## src/rtl/ppu_tile_scheduler.sv

```systemverilog
// rtl/ppu_tile_scheduler.sv - round-robin tile scheduler between accumulator banks and the PPU
// Optional WAIT watchdog: define PPU_SCHED_TIMEOUT_EN.
module ppu_tile_scheduler #(
  parameter int NUM_REQ        = 2,
  parameter int ID_W           = 1,
  parameter int TIMEOUT_CYCLES = 255
) (
  input  logic                    clk,
  input  logic                    rst_n,
  input  logic [NUM_REQ-1:0]      req_valid,
  output logic [NUM_REQ-1:0]      req_ready,
  input  logic [NUM_REQ*384-1:0]  req_data,
  input  logic [NUM_REQ*8-1:0]    req_scale,
  input  logic [NUM_REQ*8-1:0]    req_bias,
  output logic                    ppu_valid,
  output logic [383:0]            ppu_partial_sum,
  output logic [7:0]              ppu_scale,
  output logic [7:0]              ppu_bias,
  input  logic                    ppu_done,
  input  logic [127:0]            ppu_data,
  output logic                    resp_valid,
  input  logic                    resp_ready,
  output logic [ID_W-1:0]         resp_id,
  output logic [127:0]            resp_data,
  output logic                    busy,
  output logic                    protocol_err,
  output logic                    timeout_err
);

  if ((1 << ID_W) < NUM_REQ || TIMEOUT_CYCLES < 1) begin : g_bad_params
    $error("ppu_tile_scheduler: ID_W too narrow for NUM_REQ or TIMEOUT_CYCLES < 1");
  end

  typedef enum logic [2:0] {S_IDLE, S_ARB, S_STREAM, S_WAIT, S_RESP} state_t;

  state_t          state;
  logic [ID_W-1:0] grant;
  logic [ID_W-1:0] last_grant;
  logic [ID_W-1:0] arb_idx;
  logic            arb_found;
  logic [ID_W:0]   cand;
  logic [3:0]      beat_cnt;
  logic            done_q;
  logic            done_rise;
  logic            grant_valid;
  logic [383:0]    grant_data;

`ifdef PPU_SCHED_TIMEOUT_EN
  localparam int WAIT_W = $clog2(TIMEOUT_CYCLES + 1);
  logic [WAIT_W-1:0] wait_cnt;
`else
  assign timeout_err = 1'b0;
`endif

  assign done_rise   = ppu_done & ~done_q;
  assign grant_valid = req_valid[grant];
  assign grant_data  = req_data[int'(grant)*384 +: 384];

  // Round-robin: the first valid requester after last_grant, wrapping at NUM_REQ.
  always_comb begin
    arb_found = 1'b0;
    arb_idx   = '0;
    cand      = '0;
    for (int i = 1; i <= NUM_REQ; i++) begin
      cand = {1'b0, last_grant} + (ID_W+1)'(i);
      if (cand >= (ID_W+1)'(NUM_REQ)) cand = cand - (ID_W+1)'(NUM_REQ);
      if (!arb_found && req_valid[cand[ID_W-1:0]]) begin
        arb_found = 1'b1;
        arb_idx   = cand[ID_W-1:0];
      end
    end
  end

  always_ff @(posedge clk or negedge rst_n) begin
    if (!rst_n) done_q <= 1'b0;
    else        done_q <= ppu_done;
  end

  always_ff @(posedge clk or negedge rst_n) begin
    if (!rst_n) begin
      state           <= S_IDLE;
      grant           <= '0;
      last_grant      <= ID_W'(NUM_REQ - 1);
      beat_cnt        <= '0;
      req_ready       <= '0;
      ppu_valid       <= 1'b0;
      ppu_partial_sum <= '0;
      ppu_scale       <= '0;
      ppu_bias        <= '0;
      resp_valid      <= 1'b0;
      resp_id         <= '0;
      resp_data       <= '0;
      busy            <= 1'b0;
      protocol_err    <= 1'b0;
`ifdef PPU_SCHED_TIMEOUT_EN
      wait_cnt        <= '0;
      timeout_err     <= 1'b0;
`endif
    end else begin
      ppu_valid <= 1'b0;
`ifdef PPU_SCHED_TIMEOUT_EN
      timeout_err <= 1'b0;
`endif
      case (state)
        S_IDLE: if (|req_valid) begin
          state <= S_ARB;
          busy  <= 1'b1;
        end
        S_ARB: if (arb_found) begin
          grant     <= arb_idx;
          ppu_scale <= req_scale[int'(arb_idx)*8 +: 8];
          ppu_bias  <= req_bias[int'(arb_idx)*8 +: 8];
          req_ready <= {{(NUM_REQ-1){1'b0}}, 1'b1} << arb_idx;
          beat_cnt  <= '0;
          state     <= S_STREAM;
        end else begin
          state <= S_IDLE;
          busy  <= 1'b0;
        end
        // A missing beat is forwarded as zero so the PPU always sees 16 beats.
        S_STREAM: begin
          ppu_valid       <= 1'b1;
          ppu_partial_sum <= grant_valid ? grant_data : '0;
          if (!grant_valid) protocol_err <= 1'b1;
          beat_cnt <= beat_cnt + 4'd1;
          if (beat_cnt == 4'd15) begin
            req_ready <= '0;
            state     <= S_WAIT;
`ifdef PPU_SCHED_TIMEOUT_EN
            wait_cnt  <= '0;
`endif
          end
        end
        S_WAIT: begin
          if (done_rise) begin
            resp_data  <= ppu_data;
            resp_id    <= grant;
            resp_valid <= 1'b1;
            state      <= S_RESP;
          end
`ifdef PPU_SCHED_TIMEOUT_EN
          else if (wait_cnt == WAIT_W'(TIMEOUT_CYCLES - 1)) begin
            timeout_err <= 1'b1;
            resp_data   <= '0;
            resp_id     <= grant;
            resp_valid  <= 1'b1;
            state       <= S_RESP;
          end else begin
            wait_cnt <= wait_cnt + WAIT_W'(1);
          end
`endif
        end
        S_RESP: if (resp_ready) begin
          resp_valid <= 1'b0;
          last_grant <= grant;
          busy       <= 1'b0;
          state      <= S_IDLE;
        end
        default: begin
          state <= S_IDLE;
          busy  <= 1'b0;
        end
      endcase
    end
  end

endmodule

```

## config.mk

```make
export PLATFORM = asap7
export DESIGN_NAME = ppu_tile_scheduler
export DESIGN_NICKNAME = d
export VERILOG_FILES = /design/src/rtl/ppu_tile_scheduler.sv
export SDC_FILE = /design/constraint.sdc
export NUM_CORES = 1
export LEC_CHECK = 0
export ABC_CLOCK_PERIOD_IN_PS = 500
export BUFFER_PORTS_ARGS = -buffer_cell BUFx4_ASAP7_75t_R
export CAP_MARGIN = 20
export CORE_AREA = 1 1 49.1 49.3
export CORNER = WC
export CTS_BUF_LIST = BUFx4_ASAP7_75t_R BUFx8_ASAP7_75t_R
export CTS_CLUSTER_SIZE = 28
export DETAILED_ROUTE_END_ITERATION = 10
export DIE_AREA = 0 0 50.1 50.3
export PLACE_DENSITY = 0.36
export SYNTH_ARGS = -nofsm -noshare
export SYNTH_HDL_FRONTEND = slang
export SYNTH_SLANG_ARGS = --single-unit
```

## constraint.sdc

```tcl
# times in ps, capacitances in fF
create_clock -name clk -period 500 [get_ports clk]
set_clock_uncertainty 10 [all_clocks]
set_input_delay 75 -clock clk [delete_from_list [all_inputs] [get_ports clk]]
set_output_delay 75 -clock clk [all_outputs]
set_load 2 [all_outputs]
```

-- Word level (Yosys, flattened, before mapping)
Index checks and enable logic that the tools add are counted.
- shift operators: 4
- reductions and logical operators: 16
- equal/unequal tests: 11
- multipliers: 1
- multiplexer cells: 31
- order comparisons: 5
- bitwise operators: 4
- add/sub/neg operators: 5
- operators with widths (kind ; number):
    variable part select 768 x 11 -> 384 bit ; 1
    two-way mux 384 bit ; 1
    variable part select 16 x 5 -> 8 bit ; 2
    two-way mux 1 bit ; 17
    one-hot mux 3 bit (5 select lines) ; 1
    two-way mux 3 bit ; 4
    != test 2 bit, second input constant ; 6
    AND reduction 2 bit ; 5
    one-hot mux 4 bit (2 select lines) ; 1
    AND reduction 4 bit ; 2
    == test 3 x 2 -> 1 bit, second input constant ; 2
    less-than comparator 1 x 2 -> 1 bit, second input constant ; 3
    two-way mux 2 bit ; 3
    AND reduction 3 bit ; 2
    adder 4 x 1 -> 4 bit, second input constant ; 1
    == test 4 bit, second input constant ; 1
    greater-or-equal comparator 2 bit, second input constant ; 2
    two-way mux 4 bit ; 1
    one-hot mux 1 bit (4 select lines) ; 1
    one-hot mux 2 bit (2 select lines) ; 1
    nonzero test 2 bit ; 2
    OR reduction 2 bit ; 2
    == test 3 x 1 -> 1 bit, second input constant ; 1
    == test 3 bit, second input constant ; 1
    11 further kinds ; 14
- output and inout bits: 536
- bits of input ports: 934
- flip-flop bits (word level): 545

-- Logic depth before layout (Yosys ltp)
Gate-level depths: netlist of run 1.
- depth after elaboration: 12
- gate-level depth with buffers: 8
- mapped depth without buffers: 5

-- Worst setup path before layout of run 1
No wires, ideal clock.
- kind: register to register
- from: reg state[2]
- to: reg ppu_partial_sum[372]
- slack: 66.1 ps
- data arrival time: 389.9 ps
- cell stages (with the launch flop): 8
- path buffers: 2
- library setup time: 34.1 ps
- data required time: 455.9 ps
- cell sequence: DFFASRHQNx1 > INVx2 > OR3x2 > INVx3 > BUFx3 > BUFx3 > AND3x1 > AO21x2
- word-level cells in the longest chain between the ends: 1
- RTL lines (what ; line ; text):
    from (decl) ; 36 ; state_t state;
    from (signal assigned) ; 81 ; state <= S_IDLE;
    from (signal assigned) ; 106 ; state <= S_ARB;
    from (signal assigned) ; 115 ; state <= S_STREAM;
    == test 3 x 2 -> 1 bit ; 104 ; case (state)
    to (signal assigned) ; 123 ; ppu_partial_sum <= grant_valid ? grant_data : '0;
    to (decl) ; 16 ; output logic [383:0] ppu_partial_sum,
Every way passes these cells.
A chain may end at the register's enable or synchronous reset.

-- Final worst setup path of run 1
- from: reg state[2]
- to: reg ppu_partial_sum[130]
The elaborated chain is that of the path after synthesis.

==> summary.md, run 1 <==
| Metric | Value |
|---|---|
| Wire per inst | 3.71 um |
| Highest Clock Rate | 2060 MHz |
| Required time worst endpoint | 601 ps |
| H-tree levels | 3 |
| Worst Tran Pin Value | 294 ps |
| Dpl cell area | 602 um^2 |
| Max-slew headroom | 0.0826 |
| # rows | 178 |
| Flops & latches, synth | 545 |
| M4 wire len | 3.20 mm |
| Final Critical Period | 485 ps |
| Num CTS Buffers | 82 |
| Core ar. | 2310 um^2 |
| Ant diodes | 0 |
| DR iter-0 viols | 764 |
| Worst Setup Path Type | reg -> reg |
| Final WL | 23.6 mm |
| Leak | 8140 nW |
| Chip Width | 50.1 um |
| Avg Synthesized Cell Area | 0.130 um^2 |
| Die Y | 50.3 um |
| Share of cells above drive strength 1 | 0.527 |
| CP Capture Type | flip-flop |
| Pwr Density | 8970 nW/um^2 |
| Residual DRC count | 0 |
| Max_cap viols | 0 |
| Final Setup Violations | 0 |
| Mapped Cells | 3254 |
| Layout Nets | 6788 |
| Routed Antenna Nets | 0 |
| Slowest library cell on the worst path | DFFASRHQNx1 |
| Final period utilization | 0.969 |
| Vias in the first global route | 38.8k |
| Crit path DAT | 585 ps |
| Post-CTS Setup Bufs | 0 |
| CTS max path bufs | 3 |
| Die area | 2520 um^2 |
| Gpl congestion | 0.602 |
| Syn. warnings | 1 |
| Register area share after synthesis | 0.490 |
| CTS tree | built |
| Cells along the critical path | INVx2 -> OR3x2 -> INVx11 -> BUFx3 -> AND3x1 -> AO21x1 |
| Clk Latency, worst-skew pair | 146 ps |
| Design area | 670 um^2 |
| Type of the worst min-delay path | in -> reg |
| Total grt overflow | 0 |
| Length of routed wiring on M2 | 8.94 mm |
| Post-detail-place hpwl | 18.9 mm |
| Global-route wire length before repair | 30.9 mm |
| Final-report max-slew violation count | 0 |
| Setup crit start kind | flip-flop |
| Synthesized area | 422 um^2 |
| Vias per cell | 6.75 |
| Pre-antenna DRT Iters | 4 |
| Fillers | 11.5k |
| Initial core utilization | 0.183 |
| GRT Total Usage | 0.108 |
| Peak supply drop | 3.07 mV |
| CP max FO | 50 |
| CTS root buf | BUFx8 |
| Clk sinks | 545 |
| Via count | 43.0k |
| Count of different cell masters after synthesis | 26 |
| WL M3 | 9.16 mm |
| Area grow syn2layout | 58.9% |
| Top Ports | 1470 |
| RSZ-0062 raised after global routing | true |
| # port buffers | 1468 |
| Final Hold Viols | 0 |
| Crit-path max cell delay | 94 ps |
| Clk slew on worst S/H paths | 23 ps |
| Status | finished, final reports clean |
| Min Hold Slack | 19.1 ps |
| Critical path buffer and inverter count | 3 |
| Delay-heaviest family, CP | buffers and inverters |
| Largest net degree at the start of global routing | 72 |
## state kept, by name, indices dropped and copies added (netlist names), 2 cells and up
name	flops
beat_cnt	4
ppu_scale	8
ppu_partial_sum	384
state	3
ppu_bias	8
req_ready	2
resp_data	128
## what timing repair did
| item | 4_1_cts | 5_1_grt |
|---|---|---|
| endpoints found under the hold margin | 555 | 0 |
| pin swaps | 0 | 6 |
| setup endpoints to repair | 21 | 82 |
| hold buffers | 633 | 0 |
## cell usage in the layout (no fill, tap or decap)
cell,n
AND4x1,2
BUFx2,675
AOI21x1,2
INVx6,3
OR2x2,2
INVx11,1
AO21x1,724
BUFx4,1495
OA21x2,25
OR3x2,1
OAI22x1,3
CKINVDCx6p67,1
AND2x2,512
NAND2x1,23
TIEHIx1,545
OR3x1,4
AOI211x1,1
OAI21x1,7
TIELOx1,1
OR4x1,6
INVx3,3
INVx2,6
NOR2x1,3
BUFx3,28
BUFx6f,38
BUFx12,1
BUFx12f,1
INVx4,3
BUFx8,102
INVx1,543
AO21x2,190
AND3x1,386
DFFASRHQNx1,545
BUFx5,16
OA211x2,16
## tightest hold or removal path: cells and delay by family
kind / cells / cell delay, ps
AOI/OAI and AO/OA: 2 / 61
buffers and inverters: 1 / 34
and+or+nand+nor: 1 / 29
## final cells by class
cell class                 instances  area, um^2  share of cell area
sequential                       545         207               0.308
clock buffer                     130        20.7              0.0309
tie                              546        23.9              0.0356
tap                              446        13.0              0.0194
multi-input combinational       1907         171               0.255
timing repair buffer            2226         209               0.312
clock inverter                    14        1.36             0.00202
inverter                         546        24.1              0.0360
## cell families after synthesis
group | Yosys count | synth area share
AOI/OAI and AO/OA | 968 | 0.211
DFF | 545 | 0.490
other | 2 | 0.000208
and+or+nand+nor | 939 | 0.195
buffers and inverters | 800 | 0.104
## worst paths after layout
check | cells past startpoint | end | startpoint | slack [ps]
setup / recovery | 6 | ppu_partial_sum[130] | state[2] | 15
hold / removal | 4 | ppu_partial_sum[9] | req_data[393] | 19
setup reg to reg | 6 | ppu_partial_sum[130] | state[2] | 15
hold reg to reg | 1 | beat_cnt[3] | beat_cnt[3] | 74
max in group asynchronous | 5 | ppu_partial_sum[333] | rst_n | 305
min in group asynchronous | 5 | resp_data[108] | rst_n | 48
## metal layers
| layer | GRT usage | part of all wire | vias to the layer above |
|---|---|---|---|
| M1 | - | - | 15067 |
| M7 | 0 | 0 | - |
| M6 | 0.00137 | 0.0014 | 6 |
| M4 | 0.0666 | 0.14 | 1104 |
| M2 | 0.237 | 0.38 | 23702 |
| M3 | 0.178 | 0.39 | 3066 |
| M5 | 0.0607 | 0.097 | 14 |
## report_power, final
| group | internal (W) | leakage, nW | switching (W) |
|---|---|---|---|
| clock network | 0.000623 | 400 | 0.000430 |
| logic | 0.00170 | 6580 | 0.00174 |
| registers | 0.00140 | 1160 | 0.000113 |
## metrics by stage
| stage | worst slack, ps | setup TNS [ps] | total power, W | cells | util |
|---|---|---|---|---|---|
| floorplan | 66.1 | 0 | 0.00366 | 3798 | - |
| global placement | 9.01 | 0 | 0.00494 | 5583 | 0.260 |
| detailed placement | 10.1 | 0 | 0.00494 | 5583 | 0.260 |
| CTS | 13.8 | 0 | 0.00609 | 6360 | 0.290 |
| global route | -3.38 | -3.38 | 0.00628 | 6360 | 0.290 |
| finish | 15.3 | 0 | 0.00601 | 6360 | 0.290 |
## synth_stat cells
master	instances	area [um^2]
AO21x1	725	63.4
DFFASRHQNx1	545	207
INVx1	543	23.8
AND2x2	512	44.8
AND3x1	386	33.8
AO21x2	189	19.3
BUFx2	177	12.9
BUFx3	73	6.39
OA21x2	25	2.55
NAND2x1	23	2.01
OA211x2	16	1.87
OAI21x1	7	0.816
OR4x1	6	0.612
BUFx6f	4	0.583
OR3x1	4	0.350
NOR2x1	3	0.262
OAI22x1	3	0.437
AND4x1	2	0.204
AOI21x1	2	0.233
INVx2	2	0.117
OR2x2	2	0.175
AOI211x1	1	0.175
INVx3	1	0.0729
OR3x2	1	0.102
TIEHIx1	1	0.0437
TIELOx1	1	0.0437
Power figures use the tool's default switching activity.
==> run 2, diff against run 1 <==
--- a/config.mk
+++ b/config.mk
@@ -14,7 +14,7 @@
 export CTS_CLUSTER_SIZE = 28
 export DETAILED_ROUTE_END_ITERATION = 10
 export DIE_AREA = 0 0 50.1 50.3
-export PLACE_DENSITY = 0.36
+export PLACE_DENSITY = 0.39
 export SYNTH_ARGS = -nofsm -noshare
 export SYNTH_HDL_FRONTEND = slang
 export SYNTH_SLANG_ARGS = --single-unit
==> summary.md, run 2 (synthesis results as in run 1) <==
| Metric | Value |
|---|---|
| RSZ-0062 raised after global routing | false |
| Setup TNS Final | 0 ps (unchanged) |
| Core ar. | 2310 um^2 (unchanged) |
| Initial core utilization | 0.183 (unchanged) |
| Reg power frac | 0.252 (about the same) |
| Top Registers | ppu_partial_sum x384, resp_data x128 |
| Final Critical Period | 480 ps (-4.27 ps) |
| Final-report max-slew violation count | 0 (unchanged) |
| Ant diodes | 0 (unchanged) |
| Max-slew headroom | 0.136 (+0.0530) |
| Dpl cell area | 601 um^2 (about the same) |
| Via count | 42.9k (-0.24%) |
| # port buffers | 1468 (unchanged) |
| Length of routed wiring on M2 | 8.50 mm (-5.0%) |
| Residual DRC count | 0 (unchanged) |
| CTS tree | built |
| Area grow syn2layout | 59.0% (about the same) |
| Wire per inst | 3.59 um (-3.5%) |
| Top Ports | 1470 (unchanged) |
| DR iter-0 viols | 765 (+0.13%) |
| Power share of the combinational group | 0.572 (about the same) |
| Most frequent cells in the layout | BUFx4 (1496), AO21x1 (724), BUFx2 (684), DFFASRHQNx1 (545), TIEHIx1 (545) |
| Worst Tran Pin Value | 277 ps (-17.0 ps) |
| Share of cells above drive strength 1 | 0.528 (about the same) |
| # rows | 178 (unchanged) |
| Worst reg2reg setup slack | 20 ps (+4 ps) |
| Clk sinks | 545 (unchanged) |
| Global-route wire length before repair | 30.3 mm (-2.2%) |
| GRT Total Usage | 0.105 (-0.00336) |
| Worst Setup Path Type | reg -> reg |
| Biggest register | ppu_partial_sum |
| CP Capture Type | flip-flop |
| Clock power share | 0.175 (about the same) |
| Final period utilization | 0.961 (-0.00855) |
| Gpl congestion | 0.594 (-1.3%) |
| Post-detail-place hpwl | 18.3 mm (-2.9%) |
| Top layer in use | M7 |
| Total grt overflow | 0 (unchanged) |
| Setup crit start kind | flip-flop |
| Clk slew on worst S/H paths | 26 ps (+3 ps) |
| CP max FO | 60 (+20%) |
| Layout Nets | 6788 (unchanged) |
| Clk Latency, worst-skew pair | 147 ps (about the same) |
| CTS root buf | BUFx8 |
| Status | finished, final reports clean |
| M4 wire len | 3.22 mm (+0.37%) |
| Required time worst endpoint | 600 ps (about the same) |
| Max reg flops | 384 (unchanged) |
| Type of the worst min-delay path | in -> reg |
| Sw Share | 0.379 (-0.00129) |
| Peak supply drop | 3.24 mV (+5.7%) |
| Highest Clock Rate | 2080 MHz (+0.89%) |
| Pre-antenna DRT Iters | 4 (unchanged) |
| Leak | 8140 nW (about the same) |
| Power, Total | 0.00599 W (-0.36%) |
| Commonest non-fill, non-tap cell in the layout | BUFx4 |
| Design area | 670 um^2 (about the same) |
| Die Y | 50.3 um (unchanged) |
| Routed Antenna Nets | 0 (unchanged) |
| H-tree levels | 3 (unchanged) |
| Final Hold Viols | 0 (unchanged) |
| Pwr Density | 8930 nW/um^2 (-0.38%) |
| Largest net degree at the start of global routing | 75 (+4.2%) |
| Crit path DAT | 580 ps (-5 ps) |
| Final Setup Violations | 0 (unchanged) |
| Chip Width | 50.1 um (unchanged) |
| Vias in the first global route | 38.6k (-0.39%) |
| Final WL | 22.8 mm (-3.4%) |
| CTS max path bufs | 3 (unchanged) |
| Vias per cell | 6.74 (-0.27%) |
| WL M3 | 9.09 mm (-0.75%) |
| P_sw | 0.00227 W (-0.70%) |
| Die area | 2520 um^2 (unchanged) |
| Max_cap viols | 0 (unchanged) |
| Pint | 0.00371 W (-0.15%) |
| Num CTS Buffers | 81 (-1.2%) |
==> run 2: changes by cell type in the layout (fill, tap and decap cells not counted) <==
cell,delta
BUFx2,+9
BUFx3,-5
BUFx5,-2
BUFx6f,-2
BUFx10,+1
BUFx4,+1
BUFx8,-1
CKINVDCx8,+1
INVx3,+1
INVx4,-1
==> run 2: layout make-up <==
type / instances / area, um^2
Tap cell: 446 / 13.0
Sequential cell: 545 / 207
Timing Repair Buffer: 2227 / 209
Tie cell: 546 / 23.9
Multi-Input combinational cell: 1907 / 171
Fill cell: 11482 / 1640
Inverter: 546 / 24.1
Clock inverter: 15 / 1.66
Clock buffer: 130 / 20.6
==> run 2: worst paths after layout <==
check                         startpoint              endpoint  depth (start not counted)
max                                grant  ppu_partial_sum[150]                          6
min                        req_data[387]    ppu_partial_sum[3]                          4
max reg2reg                        grant  ppu_partial_sum[150]                          6
min reg2reg                 protocol_err          protocol_err                          1
max in group asynchronous          rst_n  ppu_partial_sum[223]                          5
min in group asynchronous          rst_n         resp_data[18]                          4
==> run 2: per-stage QoR <==
step | util | worst slack (ps) | instances | hold slack, ps
3_3_place_gp | 0.260 | 10.5 | 5584 | 72.5
3_5_place_dp | 0.260 | 12.9 | 5584 | 73.8
6_report | 0.290 | 19.6 | 6362 | 18.7
5_1_grt | 0.290 | 1.86 | 6362 | 0.753
2_1_floorplan | - | 66.1 | 3798 | 22.2
4_1_cts | 0.290 | 4.05 | 6362 | 0.389
==> run 2: repair_timing <==
action,4_1_cts,5_1_grt
endpoints found under the setup margin,0,65
gates resized for setup,0,5
hold buffers,633,0
setup buffers,0,0
endpoints found under the hold margin,646,0
==> run 2: worst max-delay path, stage by stage, from the launching register on <==
cell and delay, ps:
DFFASRHQNx1 132, INVx6 29, BUFx6f 39, BUFx6f 70
AO21x1 55, AND3x1 40, AO21x2 25
==> run 2: power by group through the flow <==
stage               clock network [W]  registers, W  logic, W
detailed placement                  0       0.00153   0.00338
floorplan                           0       0.00151   0.00214
finish                        0.00105       0.00151   0.00343
CTS                           0.00107       0.00151   0.00347
global placement                    0       0.00153   0.00339
global route                  0.00111       0.00153   0.00361
==> run 2: routing by layer <==
metal / vias up / track usage
M7: - / 0
M6: 8 / 0.000415
M5: 12 / 0.0525
M4: 1100 / 0.0675
M3: 3025 / 0.177
M2: 23642 / 0.227
M1: 15069 / -
